[config.mk]
export PLATFORM = ihp-sg13g2
export DESIGN_NAME = dds_phase_gen
export DESIGN_NICKNAME = d
export VERILOG_FILES = /design/src/rtl/dds_phase_gen.sv
export SDC_FILE = /design/constraint.sdc
export NUM_CORES = 1
export LEC_CHECK = 0
export BUFFER_PORTS_ARGS = -buffer_cell sg13g2_buf_4
export CORE_MARGIN = 25
export CORE_UTILIZATION = 50
export CTS_CLUSTER_SIZE = 7
export DETAILED_ROUTE_END_ITERATION = 16
export MAX_ROUTING_LAYER = Metal4
export PLACE_DENSITY = 0.82
export SLEW_MARGIN = 30
export SYNTH_ARGS = -nofsm -noshare
export SYNTH_HDL_FRONTEND = slang
export SYNTH_SLANG_ARGS = --single-unit
[constraint.sdc]
create_clock -name Fg_CLK -period 4.7 [get_ports Fg_CLK]
set_input_delay 0.47 -clock Fg_CLK [delete_from_list [all_inputs] [get_ports Fg_CLK]]
set_output_delay 0.47 -clock Fg_CLK [all_outputs]
set_load 0.03 [all_outputs]
[src/rtl/dds_phase_gen.sv]
// Phase-accumulator address generator for a DDS lookup table.
// Double-buffered tuning word, programmable sample divider, phase offset and sync restart.
module dds_phase_gen #(
  parameter int unsigned ACC_W  = 32,
  parameter int unsigned ADDR_W = 11,
  parameter int unsigned DIV_W  = 8
) (
  input  logic              Fg_CLK,
  input  logic              RESETn,
  input  logic              en_i,
  input  logic [ACC_W-1:0]  ftw_i,
  input  logic              ftw_load_i,
  input  logic [ADDR_W-1:0] phase_ofs_i,
  input  logic [DIV_W-1:0]  sample_div_i,
  input  logic              sync_i,
  output logic [ADDR_W-1:0] Address,
  output logic              addr_valid_o,
  output logic              wrap_o,
  output logic [ACC_W-1:0]  ftw_active_o,
  output logic              ftw_pending_o
);

  typedef enum logic {IDLE, RUN} state_t;

  state_t             state;
  state_t             state_next;
  logic               tick_c;
  logic [ACC_W:0]     sum_c;
  logic [ACC_W-1:0]   acc;
  logic [ACC_W-1:0]   ftw_pend;
  logic [DIV_W-1:0]   div_cnt;

  // State register
  always_ff @(posedge Fg_CLK) begin
    if (!RESETn) state <= IDLE;
    else         state <= state_next;
  end

  // Next state and sample tick; sync suppresses a coincident tick
  always_comb begin
    state_next = state;
    tick_c     = 1'b0;
    sum_c      = {1'b0, acc} + {1'b0, ftw_active_o};
    case (state)
      IDLE: if (en_i) state_next = RUN;
      RUN: begin
        if (!en_i) state_next = IDLE;
        tick_c = en_i && (div_cnt >= sample_div_i) && !sync_i;
      end
      default: state_next = IDLE;
    endcase
  end

  // Accumulator, divider and address output
  always_ff @(posedge Fg_CLK) begin
    if (!RESETn) begin
      acc          <= '0;
      div_cnt      <= '0;
      Address      <= '0;
      addr_valid_o <= 1'b0;
      wrap_o       <= 1'b0;
    end else if (sync_i) begin
      acc          <= '0;
      div_cnt      <= '0;
      Address      <= phase_ofs_i;
      addr_valid_o <= 1'b0;
      wrap_o       <= 1'b0;
    end else if (tick_c) begin
      acc          <= sum_c[ACC_W-1:0];
      div_cnt      <= '0;
      Address      <= sum_c[ACC_W-1 -: ADDR_W] + phase_ofs_i;
      addr_valid_o <= 1'b1;
      wrap_o       <= sum_c[ACC_W];
    end else begin
      addr_valid_o <= 1'b0;
      wrap_o       <= 1'b0;
      if (state == RUN) div_cnt <= div_cnt + DIV_W'(1);
      else              div_cnt <= '0;
    end
  end

  // Tuning word double buffer: the add on a tick always uses the old active word
  always_ff @(posedge Fg_CLK) begin
    if (!RESETn) begin
      ftw_active_o  <= '0;
      ftw_pend      <= '0;
      ftw_pending_o <= 1'b0;
    end else if (tick_c) begin
      if (ftw_load_i)         ftw_active_o <= ftw_i;
      else if (ftw_pending_o) ftw_active_o <= ftw_pend;
      ftw_pending_o <= 1'b0;
    end else if (ftw_load_i) begin
      ftw_pend      <= ftw_i;
      ftw_pending_o <= 1'b1;
    end
  end

endmodule
==> results.json <==
{
  "status": "finished, violations left",
  "violations": "max-fanout violations",
  "drive_gt1_frac": 0.123,
  "clkPwrFrac": 0.482,
  "drt_iter0_markers": 418,
  "combPwrFrac": 0.041,
  "power_density_mw_per_mm2": 162,
  "start_kind": "register",
  "clockRootBuffer": "buf_8",
  "first_pass_iters": 5,
  "rows": 44,
  "core_area_sq_mm": 0.0283,
  "vias": 7682,
  "htree_levels": 5,
  "drv_slew": 0,
  "clock_skew_ps": 20.3,
  "ant_nets": 0,
  "post-route-util": 0.644,
  "slowest_delay_ps": 310,
  "yosysUniqueCellTypes": 34,
  "synth_area_leader_cell": "dfrbpq_1",
  "p_switching_uw": 480,
  "crit_buf_inv": 0,
  "drc": 0,
  "clk_pin_slew_ps": 30,
  "cp_top_family": "compound AO/OA/AOI/OAI gates",
  "dpl.hpwl_um": 23700,
  "ys_ff_latch": 119,
  "cp.arrival_ps": 3960,
  "critPathMaxFanout": 6,
  "yosysWarnings": 1,
  "viasPerCell": 5.86,
  "seq_area_frac_synth": 0.400,
  "post_cts_resized": 0,
  "clockBufferDepth": 3,
  "clk_latency_ps": 380,
  "hold_viol": 0,
  "nWellTaps": 0,
  "finalWeightedCongestion": 0.653,
  "die-area_sq_mm": 0.0487,
  "grt_pass1_vias": 7419,
  "critPathCaptureType": "register",
  "fin_nets": 1361,
  "routedWlPerCell_um": 23.1,
  "worst_pin_slew_ps": 338,
  "critPathKind": "register to register",
  "netlist_area_sq_mm": 0.0146,
  "intPower_uw": 2460,
  "start_util": 0.516,
  "grt_use_metal4": 0.00136,
  "grt_start_max_net_pins": 17,
  "hold_buffers": 0,
  "swShare": 0.163,
  "cp_cell_sequence": "a22oi_1, o21ai_1, a21oi_2, a221oi_1, a221oi_1, nor3_2, xor2_1, nand3_1, a21oi_2, a221oi_1, nor4_2, o21ai_1, o21ai_1, a221oi_1, o21ai_1, nand2_2, xnor2_1, mux2_1, a21oi_2",
  "min_path_type": "input pin to register",
  "postCtsSetupBuffers": 0,
  "cts.sinks": 119,
  "cts_buffers": 49,
  "grt_overflow": 0,
  "grt_pass1_wl_um": 47800,
  "gr-usage-metal3": 0.129,
  "die_x_um": 221,
  "synth_area_per_cell_sq_um": 13.8,
  "min_period_ps": 3720,
  "drt_wl_total_um": 30300,
  "p_leak_uw": 0.741,
  "synth_top_area_share": 0.400,
  "period_share": 0.792,
  "cts_tree": "built",
  "fmax_mhz": 269,
  "ios": 102,
  "netlist_top_cells_area": "dfrbpq_1 40%, nor2_1 8.0%, xnor2_1 6.5%, a21oi_1 6.0%, nand2_1 5.6%",
  "vdd_drop_max_mv": 4.28,
  "grt_busiest_layer": "Metal2",
  "fillCellCount": 1433,
  "die_h_um": 221,
  "ys.flop_type": "dfrbpq_1",
  "track_usage": 0.116,
  "finalSetupViolCount": 0,
  "cap_viol_max_count": 0,
  "grt_antenna_before_repair": 0,
  "crit_required_ps": 4940,
  "crit_slowest_cell": "a221oi_1",
  "synthCells": 1060,
  "final_area_sq_mm": 0.0182,
  "finalSetupTns_ps": 0,
  "gr-usage-metal2": 0.215,
  "relSlewSlack": 0.865,
  "rsz0062_at_grt": "false",
  "place_area_sq_mm": 0.0166,
  "synthToLayoutAreaGrowth_pct": 24.8,
  "numPortBuffers": 101,
  "num_antenna_cells": 0,
  "drv_fanout": 1,
  "seqPwrFrac": 0.477
}
[stage by stage]
stage                     std cells  hold slack (ps)  worst slack (ps)  power [uW]
after floorplan                1178              276              1590        1470
after global placement         1254              284              1300        1530
after detailed placement       1254              288              1100        1530
after CTS                      1312              235              1090        2950
after global routing           1312              184               716        3020
final                          1312              246               980        2940
[cell families (layout without fill, tap and decap cells)]
| kind of cell | Yosys count | count (layout) | synth area share |
|---|---|---|---|
| AO/OA/AOI/OAI | 238 | 238 | 0.164 |
| flip-flops | 119 | 119 | 0.400 |
| AND/OR/NAND/NOR | 486 | 486 | 0.281 |
| XOR/XNOR | 88 | 88 | 0.0876 |
| buffers and inverters | 126 | 260 | 0.0644 |
| multiplexers | 2 | 2 | 0.00249 |
| other | 1 | 119 | 0.000498 |
[worst reg2reg max path, stage delays in order, from the launching register on]
cell	delay, ps
dfrbpq_1	240
a22oi_1	110
o21ai_1	250
a21oi_2	160
a221oi_1	310
a221oi_1	170
nor3_2	130
xor2_1	210
nand3_1	140
a21oi_2	150
a221oi_1	130
nor4_2	200
o21ai_1	200
o21ai_1	210
a221oi_1	170
o21ai_1	280
nand2_2	150
xnor2_1	120
mux2_1	190
a21oi_2	60
[routing by layer]
metal	up-vias	routed length [um]
Metal3	219	13100
Metal4	0	1370
Metal5	-	0
Metal2	3431	15900
Metal1	4032	-
[layout make-up]
class	count	area [sq um]	area share
inverters	30	163	0.00897
multi-input cells	814	7810	0.429
tie cells	119	864	0.0475
clock inverters	9	49.0	0.00269
clock buffers	49	1500	0.0827
flip-flops and latches	119	5830	0.320
repair buffers	172	1980	0.109
[synth_stat cells (2+ instances only)]
cell type	number
a21o_1	18
a21oi_1	97
a21oi_2	3
a221oi_1	22
a22oi_1	20
and2_1	15
and3_1	2
and4_1	2
buf_1	81
buf_2	7
buf_4	7
dfrbpq_1	119
inv_1	30
mux2_1	2
nand2_1	113
nand2b_1	15
nand3_1	55
nand3b_1	9
nand4_1	7
nor2_1	160
nor2b_1	46
nor3_1	27
nor3_2	4
nor4_1	8
nor4_2	4
o21ai_1	78
or2_1	13
or3_1	2
or4_1	3
xnor2_1	65
xor2_1	23
[power groups by stage]
stage / sequential [uW] / clock [uW] / combinational, uW
after global routing: 1400 / 1490 / 134
after CTS: 1400 / 1430 / 119
after floorplan: 1420 / 0 / 59.4
final: 1400 / 1420 / 120
after global placement: 1410 / 0 / 116
after detailed placement: 1410 / 0 / 118
[cells in the final DEF, fill, tap and decap left out, drive strengths merged]
master / n
and2: 15
nor3: 31
a21o: 18
a221oi: 22
nand2b: 15
or3: 2
a22oi: 20
buf: 221
dfrbpq: 119
a21oi: 100
nor4: 12
o21ai: 78
and3: 2
nand3: 55
xnor2: 65
inv: 39
mux2: 2
tiehi: 119
xor2: 23
nand3b: 9
nand4: 7
nor2: 160
nand2: 114
and4: 2
or2: 13
or4: 3
nor2b: 46
[worst paths after layout]
| check | from | endpoint | slack (ps) | cells past startpoint |
|---|---|---|---|---|
| max | ftw_active_o[1]$_SDFFE_PN0P_ | Address[9]$_SDFFE_PN0P_ | 980 | 19 |
| min | en_i | state$_SDFF_PN0_ | 250 | 2 |
| max reg2reg | ftw_active_o[1]$_SDFFE_PN0P_ | Address[9]$_SDFFE_PN0P_ | 980 | 19 |
| min reg2reg | ftw_pend[26]$_SDFFE_PN0P_ | ftw_pend[26]$_SDFFE_PN0P_ | 290 | 2 |
[sequential cells by signal (all words and copies together) (netlist names)]
register,flops
ftw_active_o,32
acc,32
ftw_pend,32
ftw_pending_o,1
wrap_o,1
addr_valid_o,1
div_cnt,8
Address,11
state,1
(Power assumes the default switching activity.)
